<file path="src/rtl/barrel_pkg.sv">
// Shared types and helpers for the pipelined barrel shifter.
// Optional feature macro: ONEHOT_AMT_EN (consumed by the top level).
package barrel_pkg;

  // Shift modes as carried on in_mode and through every stage.
  typedef enum logic [1:0] {
    SH_LSR = 2'b00,
    SH_LSL = 2'b01,
    SH_ROR = 2'b10,
    SH_ASR = 2'b11
  } shift_mode_t;

  // Number of log2 stages (and binary amount width) for a given data width.
  function automatic int calc_aw(input int width);
    return (width <= 2) ? 1 : $clog2(width);
  endfunction

endpackage

</file>
<file path="src/rtl/barrel_stage.sv">
// One pipeline stage of the barrel shifter: a valid/ready register slice
// whose input side conditionally shifts by 2^STAGE in the selected mode.
//
// Handshake: a transfer happens on a cycle where valid && ready are both 1;
// the producer holds valid and payload stable until that transfer, and
// ready never depends on the same side's valid.
module barrel_stage
  import barrel_pkg::*;
#(
  parameter int WIDTH = 8,
  parameter int STAGE = 0,
  parameter int AW    = calc_aw(WIDTH)
) (
  input  logic             clk,
  input  logic             rst,
  input  logic             in_valid,
  output logic             in_ready,
  input  logic [WIDTH-1:0] in_data,
  input  logic [1:0]       in_mode,
  input  logic [AW-1:0]    in_amt,
  input  logic             in_err,
  output logic             out_valid,
  input  logic             out_ready,
  output logic [WIDTH-1:0] out_data,
  output logic [1:0]       out_mode,
  output logic [AW-1:0]    out_amt,
  output logic             out_err
);

  localparam int DIST = 1 << STAGE;

  logic             valid_q, valid_d;
  logic [WIDTH-1:0] data_q, data_d;
  logic [1:0]       mode_q, mode_d;
  logic [AW-1:0]    amt_q, amt_d;
  logic             err_q, err_d;
  logic [WIDTH-1:0] shifted;
  logic             load;

  // Mode-dependent shift by DIST when this stage's amount bit is set.
  // Arithmetic right uses the current MSB as fill: earlier arithmetic
  // stages preserve the MSB, so it is still the original sign bit.
  always_comb begin
    shifted = in_data;
    if (in_amt[STAGE]) begin
      case (shift_mode_t'(in_mode))
        SH_LSR:  shifted = in_data >> DIST;
        SH_LSL:  shifted = in_data << DIST;
        SH_ROR:  shifted = (in_data >> DIST) | (in_data << (WIDTH - DIST));
        SH_ASR:  shifted = WIDTH'($signed(in_data) >>> DIST);
        default: shifted = in_data;
      endcase
    end
  end

  // Slice control: accept when empty or when the held word leaves this cycle.
  always_comb begin
    load     = !valid_q || out_ready;
    in_ready = load;
    valid_d  = valid_q;
    data_d   = data_q;
    mode_d   = mode_q;
    amt_d    = amt_q;
    err_d    = err_q;
    if (load) begin
      valid_d = in_valid;
      if (in_valid) begin
        data_d = shifted;
        mode_d = in_mode;
        amt_d  = in_amt;
        err_d  = in_err;
      end
    end
  end

  // Stage registers; reset empties the slice and clears the payload.
  always_ff @(posedge clk or posedge rst) begin
    if (rst) begin
      valid_q <= 1'b0;
      data_q  <= '0;
      mode_q  <= '0;
      amt_q   <= '0;
      err_q   <= 1'b0;
    end else begin
      valid_q <= valid_d;
      data_q  <= data_d;
      mode_q  <= mode_d;
      amt_q   <= amt_d;
      err_q   <= err_d;
    end
  end

  assign out_valid = valid_q;
  assign out_data  = data_q;
  assign out_mode  = mode_q;
  assign out_amt   = amt_q;
  assign out_err   = err_q;

endmodule

</file>
<file path="src/rtl/pipelined_barrel_shifter.sv">
// Pipelined barrel shifter: AW valid/ready stages, stage s shifts by 2^s.
// Modes: 00 logical right, 01 logical left, 10 rotate right, 11 arithmetic right.
// Optional macro ONEHOT_AMT_EN: in_amt becomes a WIDTH-bit one-hot amount;
// zero or multi-hot amounts flag out_err and force out_data to 0.
module pipelined_barrel_shifter
  import barrel_pkg::*;
#(
  parameter int WIDTH = 8,
  parameter int AW    = calc_aw(WIDTH)
) (
  input  logic             clk,
  input  logic             rst,
  input  logic             in_valid,
  output logic             in_ready,
  input  logic [WIDTH-1:0] in_data,
`ifdef ONEHOT_AMT_EN
  input  logic [WIDTH-1:0] in_amt,
`else
  input  logic [AW-1:0]    in_amt,
`endif
  input  logic [1:0]       in_mode,
  output logic             out_valid,
  input  logic             out_ready,
  output logic [WIDTH-1:0] out_data,
  output logic             out_err
);

  // Index 0 is the input side; index k+1 is the output of stage k.
  logic             v_w [0:AW];
  logic             r_w [0:AW];
  logic [WIDTH-1:0] d_w [0:AW];
  logic [1:0]       m_w [0:AW];
  logic [AW-1:0]    a_w [0:AW];
  logic             e_w [0:AW];

  logic [AW-1:0]    amt_bin;
  logic             amt_err;

`ifdef ONEHOT_AMT_EN
  logic [AW:0]      ones;

  // Encode the one-hot amount to binary; anything but exactly one bit is illegal.
  always_comb begin
    amt_bin = '0;
    ones    = '0;
    for (int i = 0; i < WIDTH; i++) begin
      if (in_amt[i]) begin
        amt_bin = amt_bin | AW'(i);
        ones    = ones + (AW+1)'(1);
      end
    end
    amt_err = (ones != (AW+1)'(1));
  end
`else
  // Binary amount passes straight into stage 0; no illegal encodings exist.
  always_comb begin
    amt_bin = in_amt;
    amt_err = 1'b0;
  end
`endif

  assign v_w[0]   = in_valid;
  assign in_ready = r_w[0];
  assign d_w[0]   = in_data;
  assign m_w[0]   = in_mode;
  assign a_w[0]   = amt_bin;
  assign e_w[0]   = amt_err;
  assign r_w[AW]  = out_ready;

  for (genvar s = 0; s < AW; s++) begin : g_stage
    barrel_stage #(
      .WIDTH (WIDTH),
      .STAGE (s),
      .AW    (AW)
    ) u_stage (
      .clk       (clk),
      .rst       (rst),
      .in_valid  (v_w[s]),
      .in_ready  (r_w[s]),
      .in_data   (d_w[s]),
      .in_mode   (m_w[s]),
      .in_amt    (a_w[s]),
      .in_err    (e_w[s]),
      .out_valid (v_w[s+1]),
      .out_ready (r_w[s+1]),
      .out_data  (d_w[s+1]),
      .out_mode  (m_w[s+1]),
      .out_amt   (a_w[s+1]),
      .out_err   (e_w[s+1])
    );
  end

  assign out_valid = v_w[AW];
  assign out_data  = e_w[AW] ? '0 : d_w[AW];
`ifdef ONEHOT_AMT_EN
  assign out_err   = e_w[AW];
`else
  assign out_err   = 1'b0;
`endif

endmodule
</file>
<file path="config.mk">
export PLATFORM = ihp-sg13g2
export DESIGN_NAME = pipelined_barrel_shifter
export DESIGN_NICKNAME = d
export VERILOG_FILES = /design/src/rtl/barrel_pkg.sv /design/src/rtl/barrel_stage.sv /design/src/rtl/pipelined_barrel_shifter.sv
export SDC_FILE = /design/constraint.sdc
export NUM_CORES = 1
export LEC_CHECK = 0
export BUFFER_PORTS_ARGS = -buffer_cell sg13g2_buf_2
export CAP_MARGIN = 30
export CORE_MARGIN = 30
export CORE_UTILIZATION = 40
export CTS_CLUSTER_SIZE = 6
export DETAILED_ROUTE_END_ITERATION = 16
export PLACE_DENSITY = 0.65
export SYNTH_ARGS = -nofsm -noshare
export SYNTH_HDL_FRONTEND = slang
export SYNTH_SLANG_ARGS = --single-unit
</file>
<file path="constraint.sdc">
create_clock -name clk -period 1 [get_ports clk]
set_input_delay 0.2 -clock clk [delete_from_list [all_inputs] [get_ports clk]]
set_output_delay 0.2 -clock clk [all_outputs]
set_load 0.05 [all_outputs]
</file>
# Yosys cells after proc, flatten, opt, wreduce, memory -nomap -nowiden

Index checks and enable logic that the tools add are counted.

$add $sub $neg: 0
$mul: 0
Div/mod/pow operators: 0
Magnitude comparators: 0
Equal/unequal tests: 9
Shift-type cells: 0
Multiplexer cells: 6
Bitwise operators: 3
Reduce and logical (&&, ||, !) cells: 12

Operator list:

| kind                 | number |
|---|---|
| $pmux W8 S4          | 3 |
| $mux W8              | 3 |
| $eq A2 B2 Y1 const B | 6 |
| $or A4 B8 Y8         | 1 |
| $or A6 B8 Y8         | 1 |
| $or A7 B8 Y8         | 1 |
| $eq A2 B1 Y1 const B | 3 |
| $logic_not A2 Y1     | 3 |
| $reduce_and A2 Y1    | 3 |
| $logic_not A1 Y1     | 3 |
| $logic_or A1 B1 Y1   | 3 |

Register bits: 37
Latch bits: 0
Bits in writable memories: 0
Bits in read-only memories: 0
Input bits: 17
Output and inout port bits: 11
Logic and storage cells: 40
Memories: 0

# Depth between registers and ports, before layout

Gate-level depths: netlist (run 1).

Depth in word-level cells: 5
Gate-level depth with buffers: 5
Gate-level depth less buffers: 4

# By module

From an unflattened synthesis (run 1), not the netlist that was laid out.

Cell total of the unflattened synthesis: 215
Area, all modules: 4136.5 um2

Modules (own cells, without submodules):

| module                             | times used | cells each | area an instance (um2) | sequential area each (um2) |
|---|---|---|---|---|
| barrel_stage at g_stage[1].u_stage | 1          | 69         | 1397.0                 | 734.8 |
| barrel_stage at g_stage[0].u_stage | 1          | 72         | 1389.8                 | 734.8 |
| barrel_stage at g_stage[2].u_stage | 1          | 64         | 1262.7                 | 734.8 |
| pipelined_barrel_shifter           | 1          | 10         | 87.1                   | 0.0 |

# Worst setup path after synthesis (run 1)

No wires, ideal clock.

Path type: flip-flop to flip-flop
Start: register g_stage[2].u_stage.valid_q
End: register g_stage[0].u_stage.amt_q[1]
Setup time: 122 ps
Arrival time: 1117 ps
Data required time: 878 ps
Setup slack: -239 ps
Stages on the path, launching flop included: 6
Buffers on the path: 1
Clock period less this slack: 1239 ps
Path through: dfrbpq_1 -> nand3b_1 -> or2_1 -> nand2_2 -> buf_8 -> mux2_1

Cells in the longest elaborated chain, start to end: 5

Ends and longest elaborated chain:

| what                            | line                           | text |
|---|---|---|
| from (decl)                     | barrel_stage.sv:32             | `logic valid_q, valid_d;` |
| from (signal assigned)          | barrel_stage.sv:85             | `valid_q <= valid_d;` |
| $logic_not A1 Y1                | barrel_stage.sv:58             | `load = !valid_q \|\| out_ready;` |
| $logic_or A1 B1 Y1 (3 in a row) | barrel_stage.sv:58             |  |
| via in_ready                    | pipelined_barrel_shifter.sv:14 | `output logic in_ready,` |
| $reduce_and A2 Y1 (no line)     | --                             |  |
| to (signal assigned)            | barrel_stage.sv:88             | `amt_q <= amt_d;` |
| to (decl)                       | barrel_stage.sv:35             | `logic [AW-1:0] amt_q, amt_d;` |

The timed path passes the listed nets, and every way through them passes these cells.
A chain may end at the register's enable or synchronous reset.

# Worst setup path after layout (run 1)

Start: register g_stage[1].u_stage.valid_q
End: output port in_ready

Cells in the longest elaborated chain, start to end: 3

Ends and longest elaborated chain:

| what                            | line |
|---|---|
| from (decl)                     | barrel_stage.sv:32 |
| from (signal assigned)          | barrel_stage.sv:85 |
| $logic_not A1 Y1                | barrel_stage.sv:58 |
| $logic_or A1 B1 Y1 (2 in a row) | barrel_stage.sv:58 |
| to (decl)                       | pipelined_barrel_shifter.sv:14 |

Every way passes these cells.

==> reports/metrics.cfg, run 1 <==
[synth]
syn-num-nets=204
synth.distinct_cells=21
synth.avg_cell_area_um2=18.0
synthCells=187
ys_warn_count=1
ys_seq_area_share_pct=49.5
synth-seq-cells=34
synth_area_um2=3370
yosys-top-cells-area=dfrbpq_1 49%, mux2_1 21%, o21ai_1 5.7%
synth_top_area_cell=dfrbpq_1
synth_top_cell_area_share_pct=49.5

[grt]
grt_usage_pct=3.20
grt_pass1_vias=1361
grt_max_degree=9
antenna_found_initial=0
grt_pass1_wl_mm=8.32
grt_overflow=0

[die]
die_y_um=152
nWellTaps=0
die_width_um=152
core_um2=8270
initial_utilization_pct=40.7
rows=24
dieArea_um2=23000
io_pins=28

[clock_tree]
path_clk_slew_ns=0.04
cts_inserted_buffers=9
cts_buffer_depth=2
clk_latency_ns=0.22
clockRootBuffer=buf_4
cts_tree=done
cts_htree_levels=3
clock_sinks=34
hold_buffers=0

[critical_path]
worstSetupEndpointType=primary output
crit_chain=nand3b_1 -> or2_2 -> buf_8
cpPeakStageDelay_ns=0.20
crit_type=flop to primary output
crit_required_ns=0.80
worstPathArrival_ns=0.79
cpLargestDelayFamily=simple AND/OR/NAND/NOR gates
r2r_start=g_stage[1].u_stage.out_valid$_DFFE_PP0P_
cp-start-kind=flop
worst-path-buf-inv=1
slowest_stage=dfrbpq_2
r2r-end=g_stage[0].u_stage.out_amt[1]$_DFFE_PP0P_
crit_fanout=3
reg2regPathDepth=6
reg2reg_slack_ns=0.04

[placement]
portBuffers=26
place.gp.congestion=0.506
placed_cell_area_um2=3710
hpwl_mm=4.30
placed_cells=219

[timing]
drv_fanout=0
worst-slew-pin-transition_ns=0.206
fin_crit_sh_pct=99.0
max_freq_mhz=1010
period_needed_ns=0.990
rsz0062_at_grt=yes
fin_skew_ns=0.00479
max_slew_margin_pct=91.8
hold_violations=0
maxSlewViolCount=0
final-setup-viol-count=0
finalSetupTns_ns=0

[routing]
drcViolationCount=0
detail_route.iter0.violations=61
ant_nets=0
viasPerCell=5.82
dr.pass1.iters=4
detail_route.wl_per_cell_um=22.4
vias=1379
wl_mm=5.32

[worst_hold_path]
whs_path_depth=2
min_from=in_valid
hold_path_class=primary input to flop
holdPathEnd=g_stage[0].u_stage.out_valid$_DFFE_PP0P_

[power]
power_density_nw_per_um2=1080
power_mw=4.24
ir_drop_uv=8590
p_leak_nw=297

[outcome]
status=finished, final reports clean

[layout]
fin_cells=237
drive_above_1_share_pct=19.8
utilization_pct=47.3
nNetsFinal=250
final_common_cell=mux2_1
area_delta_synth_final_pct=16.2
diodes=0
fin_area_um2=3910
final_cell_mix=39 x mux2_1, 32 x dfrbpq_1, 27 x buf_2, 21 x o21ai_1, 20 x buf_1

[run]
drv_cap=0

cell type report:
class / count / area, um2
fill: 479 / 4360
inverter: 5 / 27.2
tie: 1 / 7.26
clock inverter: 6 / 32.7
sequential: 34 / 1670
timing repair buffer: 54 / 537
clock buffer: 9 / 131
multi-input combinational: 128 / 1510
flip-flops by register name, summed over array words and instances (netlist names):
signal / flops
g_stage.u_stage.out_data: 24
g_stage.u_stage.out_amt: 3
g_stage.u_stage.out_valid: 3
g_stage.u_stage.out_mode: 4
where the power goes:
group          internal, mW  switching [mW]
Combinational         0.503           0.580
Clock                 0.347           0.327
Sequential             2.29           0.187
Yosys cell counts:
master	n
dfrbpq_1	34
or2_1	1
buf_1	14
nand3_1	4
a22oi_1	8
inv_1	5
nand4_1	2
nand3b_1	1
nand2_2	1
nand2_1	18
mux2_1	39
nor2_1	4
nor2b_1	9
nand2b_1	8
and2_1	1
a21oi_1	9
o21ai_1	21
tielo	1
a21o_1	2
buf_2	4
buf_8	1
repair_timing:
| item | 4_1_cts | 5_1_grt |
|---|---|---|
| setup buffers | 2 | 2 |
| pin swaps | 2 | 1 |
| setup endpoints to repair | 1 | 11 |
| resized for setup | 3 | 1 |
worst max-delay path by stage:
stage                                                  start                                    endpoint  slack [ns]  depth (start not counted)
finish              g_stage[1].u_stage.out_valid$_DFFE_PP0P_                                    in_ready        0.01                          3
global route        g_stage[1].u_stage.out_valid$_DFFE_PP0P_                                    in_ready       -0.07                          3
CTS                 g_stage[1].u_stage.out_valid$_DFFE_PP0P_                                    in_ready     0.00004                          3
detailed placement                                in_mode[0]  g_stage[0].u_stage.out_data[1]$_DFFE_PP0P_      -0.002                          6
global placement                                  in_mode[0]  g_stage[0].u_stage.out_data[1]$_DFFE_PP0P_       0.007                          6
floorplan           g_stage[2].u_stage.out_valid$_DFFE_PP0P_   g_stage[0].u_stage.out_amt[1]$_DFFE_PP0P_        -0.1                          5
metal layers:
metal	global-route usage, %	vias to the layer above	wire length (um)
Metal5	0	-	14
Metal4	0	3	94
Metal3	5.41	21	2420
Metal2	7.65	584	2790
Metal1	-	771	-
kinds of logic after synthesis:
logic type | Yosys count | share of synthesized area [%]
AOI/OAI and AO/OA | 40 | 11.4
buffers and inverters | 24 | 5.60
muxes | 39 | 21.0
and+or+nand+nor | 49 | 12.3
DFF | 34 | 49.5
other | 1 | 0.216
metrics by stage:
| stage | setup WS (ns) | hold WS (ns) |
|---|---|---|
| finish | 0.00979 | 0.149 |
| global route | -0.0743 | 0.138 |
| CTS | 0.0000425 | 0.142 |
| detailed placement | -0.00244 | 0.275 |
| global placement | 0.00663 | 0.271 |
| floorplan | -0.0954 | 0.260 |
worst register-to-register path, delay by kind of cell, from the launching register on:
| kind | cells | stage delay (ns) |
|---|---|---|
| simple gates | 3 | 0.32 |
| flops | 1 | 0.20 |
| buf+inv | 2 | 0.17 |
| mux | 1 | 0.15 |
No activity file was read; power rests on OpenSTA's default activity.
==> run 2: changes to the inputs <==
--- a/config.mk
+++ b/config.mk
@@ -12,6 +12,7 @@
 export CTS_CLUSTER_SIZE = 6
 export DETAILED_ROUTE_END_ITERATION = 16
 export PLACE_DENSITY = 0.65
+export REMOVE_ABC_BUFFERS = 1
 export SYNTH_ARGS = -nofsm -noshare
 export SYNTH_HDL_FRONTEND = slang
 export SYNTH_SLANG_ARGS = --single-unit
==> reports/metrics.cfg, run 2 (synthesized netlist as in run 1, its figures left out) <==
[worst_hold_path]
whs_path_depth=2
hold_path_class=primary input to flop
holdPathEnd=g_stage[0].u_stage.out_valid$_DFFE_PP0P_
min_from=in_valid

[power]
comb_power_share_pct=25.8
internal_power_mw=3.15
power_density_nw_per_um2=1080
ir_drop_uv=6060
p_seq_share_pct=58.3
clkPwrFrac_pct=15.9
p_leak_nw=292
switchingPower_mw=1.10
swShare_pct=25.8

[routing]
vias=1362
wl_metal4_um=48
ant_nets=0
wl_metal2_mm=2.97
viasPerCell=5.63
dr.pass1.iters=4
detail_route.wl_per_cell_um=22.4
drcViolationCount=0
detail_route.iter0.violations=51
metal3WireLength_mm=2.39
wl_mm=5.41

[die]
die_width_um=152
initial_utilization_pct=40.7
core_um2=8270
dieArea_um2=23000
io_pins=28
nWellTaps=0
die_y_um=152
rows=24

[run]
drv_cap=0

[clock_tree]
clock_sinks=34
path_clk_slew_ns=0.04
cts_buffer_depth=2
clk_latency_ns=0.22
clockRootBuffer=buf_4
cts_inserted_buffers=9
hold_buffers=0
cts_htree_levels=3
cts_tree=done

[layout]
utilization_pct=47.7
area_delta_synth_final_pct=17.3
largest_register_ffs=24
fillers=496
nNetsFinal=255
regArea_um2=1670
drive_above_1_share_pct=19.8
multi_input_area_um2=1510
diodes=0
final_cell_mix=39 x mux2_1, 33 x dfrbpq_1, 30 x buf_2, 22 x buf_1, 21 x o21ai_1
final_common_cell=mux2_1

[timing]
rsz0062_at_grt=yes
worst-slew-pin-transition_ns=0.196
hold_violations=0
maxSlewViolCount=0
fin_skew_ns=0.00361
final-setup-viol-count=1
drv_fanout=0
max_slew_margin_pct=92.2
fin_crit_sh_pct=102
max_freq_mhz=984
fin_ws_ns=-0.0166
period_needed_ns=1.02

[placement]
place.gp.congestion=0.509
hpwl_mm=4.36
pre_cts_slack_ns=-0.00769
portBuffers=26

[grt]
antenna_found_initial=0
grt_max_degree=9
grt_usage_pct=3.28
grt_pass1_vias=1387
grt_overflow=0
grt_pass1_wl_mm=8.45

[critical_path]
worstPathArrival_ns=0.82
reg2reg_slack_ns=0.08
worstSetupEndpointType=primary output
crit_fanout=2
r2r_start=g_stage[2].u_stage.out_valid$_DFFE_PP0P_
crit_type=flop to primary output
r2r-end=g_stage[0].u_stage.out_mode[0]$_DFFE_PP0P_
crit_required_ns=0.80
cp-start-kind=flop
reg2regPathDepth=6

[outcome]
violations=negative setup slack
status=finished, violations left

[run 2: layer usage]
metal   up-vias  GRT usage, %  share of wire [%]
Metal5        -             0                  0
Metal4        0             0               0.89
Metal3        8          5.14                 44
Metal2      574          8.34                 55
Metal1      780             -                  -
[run 2: how the worst max path moves through the flow]
stage	slack, ns	depth (start not counted)	start	end
finish	-0.02	4	g_stage[2].u_stage.out_valid$_DFFE_PP0P_	in_ready
global route	-0.08	4	g_stage[2].u_stage.out_valid$_DFFE_PP0P_	in_ready
CTS	-0.03	4	g_stage[2].u_stage.out_valid$_DFFE_PP0P_	in_ready
detailed placement	-0.008	6	in_mode[0]	g_stage[0].u_stage.out_data[2]$_DFFE_PP0P_
global placement	0.01	6	in_mode[0]	g_stage[0].u_stage.out_data[2]$_DFFE_PP0P_
floorplan	-0.27	4	g_stage[2].u_stage.out_valid$_DFFE_PP0P_	g_stage[0].u_stage.out_amt[1]$_DFFE_PP0P_
[run 2: critical path: stages (launching register included)]
cell      delay (ns)
dfrbpq_2        0.19
nand3b_1        0.10
or2_1           0.13
buf_2           0.09
buf_8           0.09
[run 2: what timing repair did]
| action | CTS | global route |
|---|---|---|
| endpoints found under the setup margin | 1 | 11 |
| setup buffers | 4 | 3 |
| resized for setup | 4 | 1 |
| gates cloned | 0 | 0 |
| pin swaps | 2 | 3 |
[run 2: cell type report]
type	instances	share of cell area (%)
clock buffer	9	3.31
clock inverter	6	0.827
inverter	5	0.689
multi-input combinational	128	38.1
sequential	34	42.2
tie	1	0.184
timing repair buffer	59	14.7
[run 2: power groups by stage]
| stage | Clock, mW | Combinational (mW) | Sequential [mW] |
|---|---|---|---|
| 4_1_cts | 0.697 | 1.11 | 2.49 |
| 2_1_floorplan | 0 | 0.521 | 2.71 |
| 3_5_place_dp | 0 | 1.09 | 2.51 |
| 3_3_place_gp | 0 | 1.08 | 2.50 |
| 6_report | 0.675 | 1.09 | 2.48 |
| 5_1_grt | 0.754 | 1.19 | 2.51 |
[run 2: metrics by stage]
step / cell area (um2) / hold slack [ns] / power [mW] / setup TNS (ns) / cells
after global routing: 3950 / 0.125 / 4.46 / -0.0826 / 242
final: 3950 / 0.147 / 4.25 / -0.0166 / 242
after global placement: 3720 / 0.270 / 3.57 / 0 / 220
after floorplan: 3210 / 0.263 / 3.23 / -3.19 / 168
after CTS: 3930 / 0.139 / 4.29 / -0.0346 / 239
after detailed placement: 3720 / 0.276 / 3.60 / -0.0114 / 220
==> run 3: changes to the inputs <==
--- a/config.mk
+++ b/config.mk
@@ -11,7 +11,7 @@
 export CORE_UTILIZATION = 40
 export CTS_CLUSTER_SIZE = 6
 export DETAILED_ROUTE_END_ITERATION = 16
-export PLACE_DENSITY = 0.65
+export PLACE_DENSITY = 0.63
 export REMOVE_ABC_BUFFERS = 1
 export SYNTH_ARGS = -nofsm -noshare
 export SYNTH_HDL_FRONTEND = slang
==> constraint.sdc (replaced) <==
create_clock -name clk -period 0.98 [get_ports clk]
set_input_delay 0.196 -clock clk [delete_from_list [all_inputs] [get_ports clk]]
set_output_delay 0.196 -clock clk [all_outputs]
set_load 0.05 [all_outputs]
==> reports/metrics.cfg, run 3 (synthesized netlist as in run 1, its figures left out) <==
[outcome]
status=finished, violations left
violations=negative setup slack

[critical_path]
crit_type=flop to primary output
crit_required_ns=0.78
cp-start-kind=flop
crit_fanout=2
worst-path-buf-inv=2
reg2reg_slack_ns=0
crit_chain=nand3b_1 -> or2_1 -> buf_2 -> buf_8
cpLargestDelayFamily=simple AND/OR/NAND/NOR gates
r2r-end=g_stage[0].u_stage.out_data[7]$_DFFE_PP0P_
reg2regPathDepth=7
slowest_stage=dfrbpq_2
worstSetupEndpointType=primary output
path_depth=4
worstPathArrival_ns=0.82
r2r_start=g_stage[2].u_stage.out_valid$_DFFE_PP0P_
cpPeakStageDelay_ns=0.19

[placement]
pre_cts_slack_ns=-0.0182
placed_cells=225
hpwl_mm=4.24
portBuffers=26
place.gp.congestion=0.511

[grt]
grt_usage_pct=3.39
grt_max_degree=9
grt_pass1_wl_mm=8.78
grt_pass1_vias=1426
antenna_found_initial=0
grt_overflow=0

[layout]
largest_register_ffs=24
nNetsFinal=260
multi_input_area_um2=1520
final_cell_mix=39 x mux2_1, 33 x buf_2, 32 x dfrbpq_1, 26 x buf_1, 21 x o21ai_1
fillers=508
fin_cells=247
area_delta_synth_final_pct=18.5
regArea_um2=1670
diodes=0
drive_above_1_share_pct=21.5
final_common_cell=mux2_1

[die]
dieArea_um2=23000
core_um2=8270
die_width_um=152
rows=24
die_y_um=152
initial_utilization_pct=40.7
io_pins=28
nWellTaps=0

[worst_hold_path]
hold_path_class=primary input to flop
whs_path_depth=2
min_from=in_valid
holdPathEnd=g_stage[0].u_stage.out_valid$_DFFE_PP0P_

[timing]
whs_ns=0.139
final-setup-viol-count=1
max_slew_margin_pct=91.6
drv_fanout=0
fin_ws_ns=-0.0340
max_freq_mhz=986
fin_crit_sh_pct=103
period_needed_ns=1.01
maxSlewViolCount=0
hold_violations=0
rsz0062_at_grt=yes
worst-slew-pin-transition_ns=0.210
fin_skew_ns=0.00417

[clock_tree]
cts_tree=done
clock_sinks=34
hold_buffers=0
path_clk_slew_ns=0.04
cts_buffer_depth=2
clockRootBuffer=buf_4
cts_inserted_buffers=9
cts_htree_levels=3
clk_latency_ns=0.23

[power]
power_density_nw_per_um2=1090
p_leak_nw=287
ir_drop_uv=8060

[run]
drv_cap=0

[routing]
dr.pass1.iters=4
detail_route.iter0.violations=44
ant_nets=0
vias=1380
detail_route.wl_per_cell_um=21.9
wl_mm=5.42
viasPerCell=5.59
drcViolationCount=0

[run 3: cell count changes in the layout (fill, tap and decap cells not counted), sizes merged]
cell / previous run / this run
buf: 68 / 73
[run 3: final cells by class]
class,instances,area share (%)
sequential,34,41.8
multi-input combinational,128,38.0
timing repair buffer,64,15.2
clock buffer,9,3.27
clock inverter,6,0.819
inverter,5,0.682
tie,1,0.182
[run 3: per-stage QoR]
step                cell area [um2]  TNS [ns]  power (mW)  utilization [%]
floorplan                      3210     -3.89        3.30                -
global placement               3730  -0.00341        3.65             45.1
detailed placement             3730   -0.0628        3.66             45.1
CTS                            3990    -0.152        4.38             48.2
global route                   3990    -0.901        4.57             48.2
finish                         3990   -0.0340        4.33             48.2
[run 3: worst max path at each step]
stage	startpoint	end	slack (ns)
after global routing	g_stage[2].u_stage.out_valid$_DFFE_PP0P_	in_ready	-0.13
after CTS	g_stage[1].u_stage.out_valid$_DFFE_PP0P_	in_ready	-0.05
after global placement	in_mode[0]	g_stage[0].u_stage.out_data[2]$_DFFE_PP0P_	-0.002
after detailed placement	in_mode[0]	g_stage[0].u_stage.out_data[6]$_DFFE_PP0P_	-0.02
final	g_stage[2].u_stage.out_valid$_DFFE_PP0P_	in_ready	-0.03
after floorplan	g_stage[2].u_stage.out_valid$_DFFE_PP0P_	g_stage[0].u_stage.out_amt[1]$_DFFE_PP0P_	-0.29
[run 3: report_power, final]
group	internal [mW]	switching, mW	total [mW]
clock	0.354	0.327	0.682
combinational	0.528	0.612	1.14
sequential	2.34	0.171	2.51
total	3.22	1.11	4.33
[run 3: routing by layer]
| layer | wire length (um) | GRT usage [%] | vias to the layer above |
|---|---|---|---|
| Metal5 | 0 | 0 | - |
| Metal4 | 60 | 0 | 0 |
| Metal3 | 2390 | 5.42 | 15 |
| Metal2 | 2970 | 8.46 | 581 |
| Metal1 | - | - | 784 |
[run 3: what timing repair did]
item,CTS,global route
resized for setup,7,5
setup buffers,8,2
pin swaps,4,3
endpoints found under the setup margin,1,28
hold endpoints to repair,0,0
cloned,0,0
[run 3: worst reg2reg max path, stage delays in order (launching register included)]
cell,delay (ns)
dfrbpq_2,0.19
nand3b_1,0.10
or2_1,0.13
buf_1,0.07
buf_2,0.07
nand2_2,0.06
buf_8,0.10
mux2_1,0.15
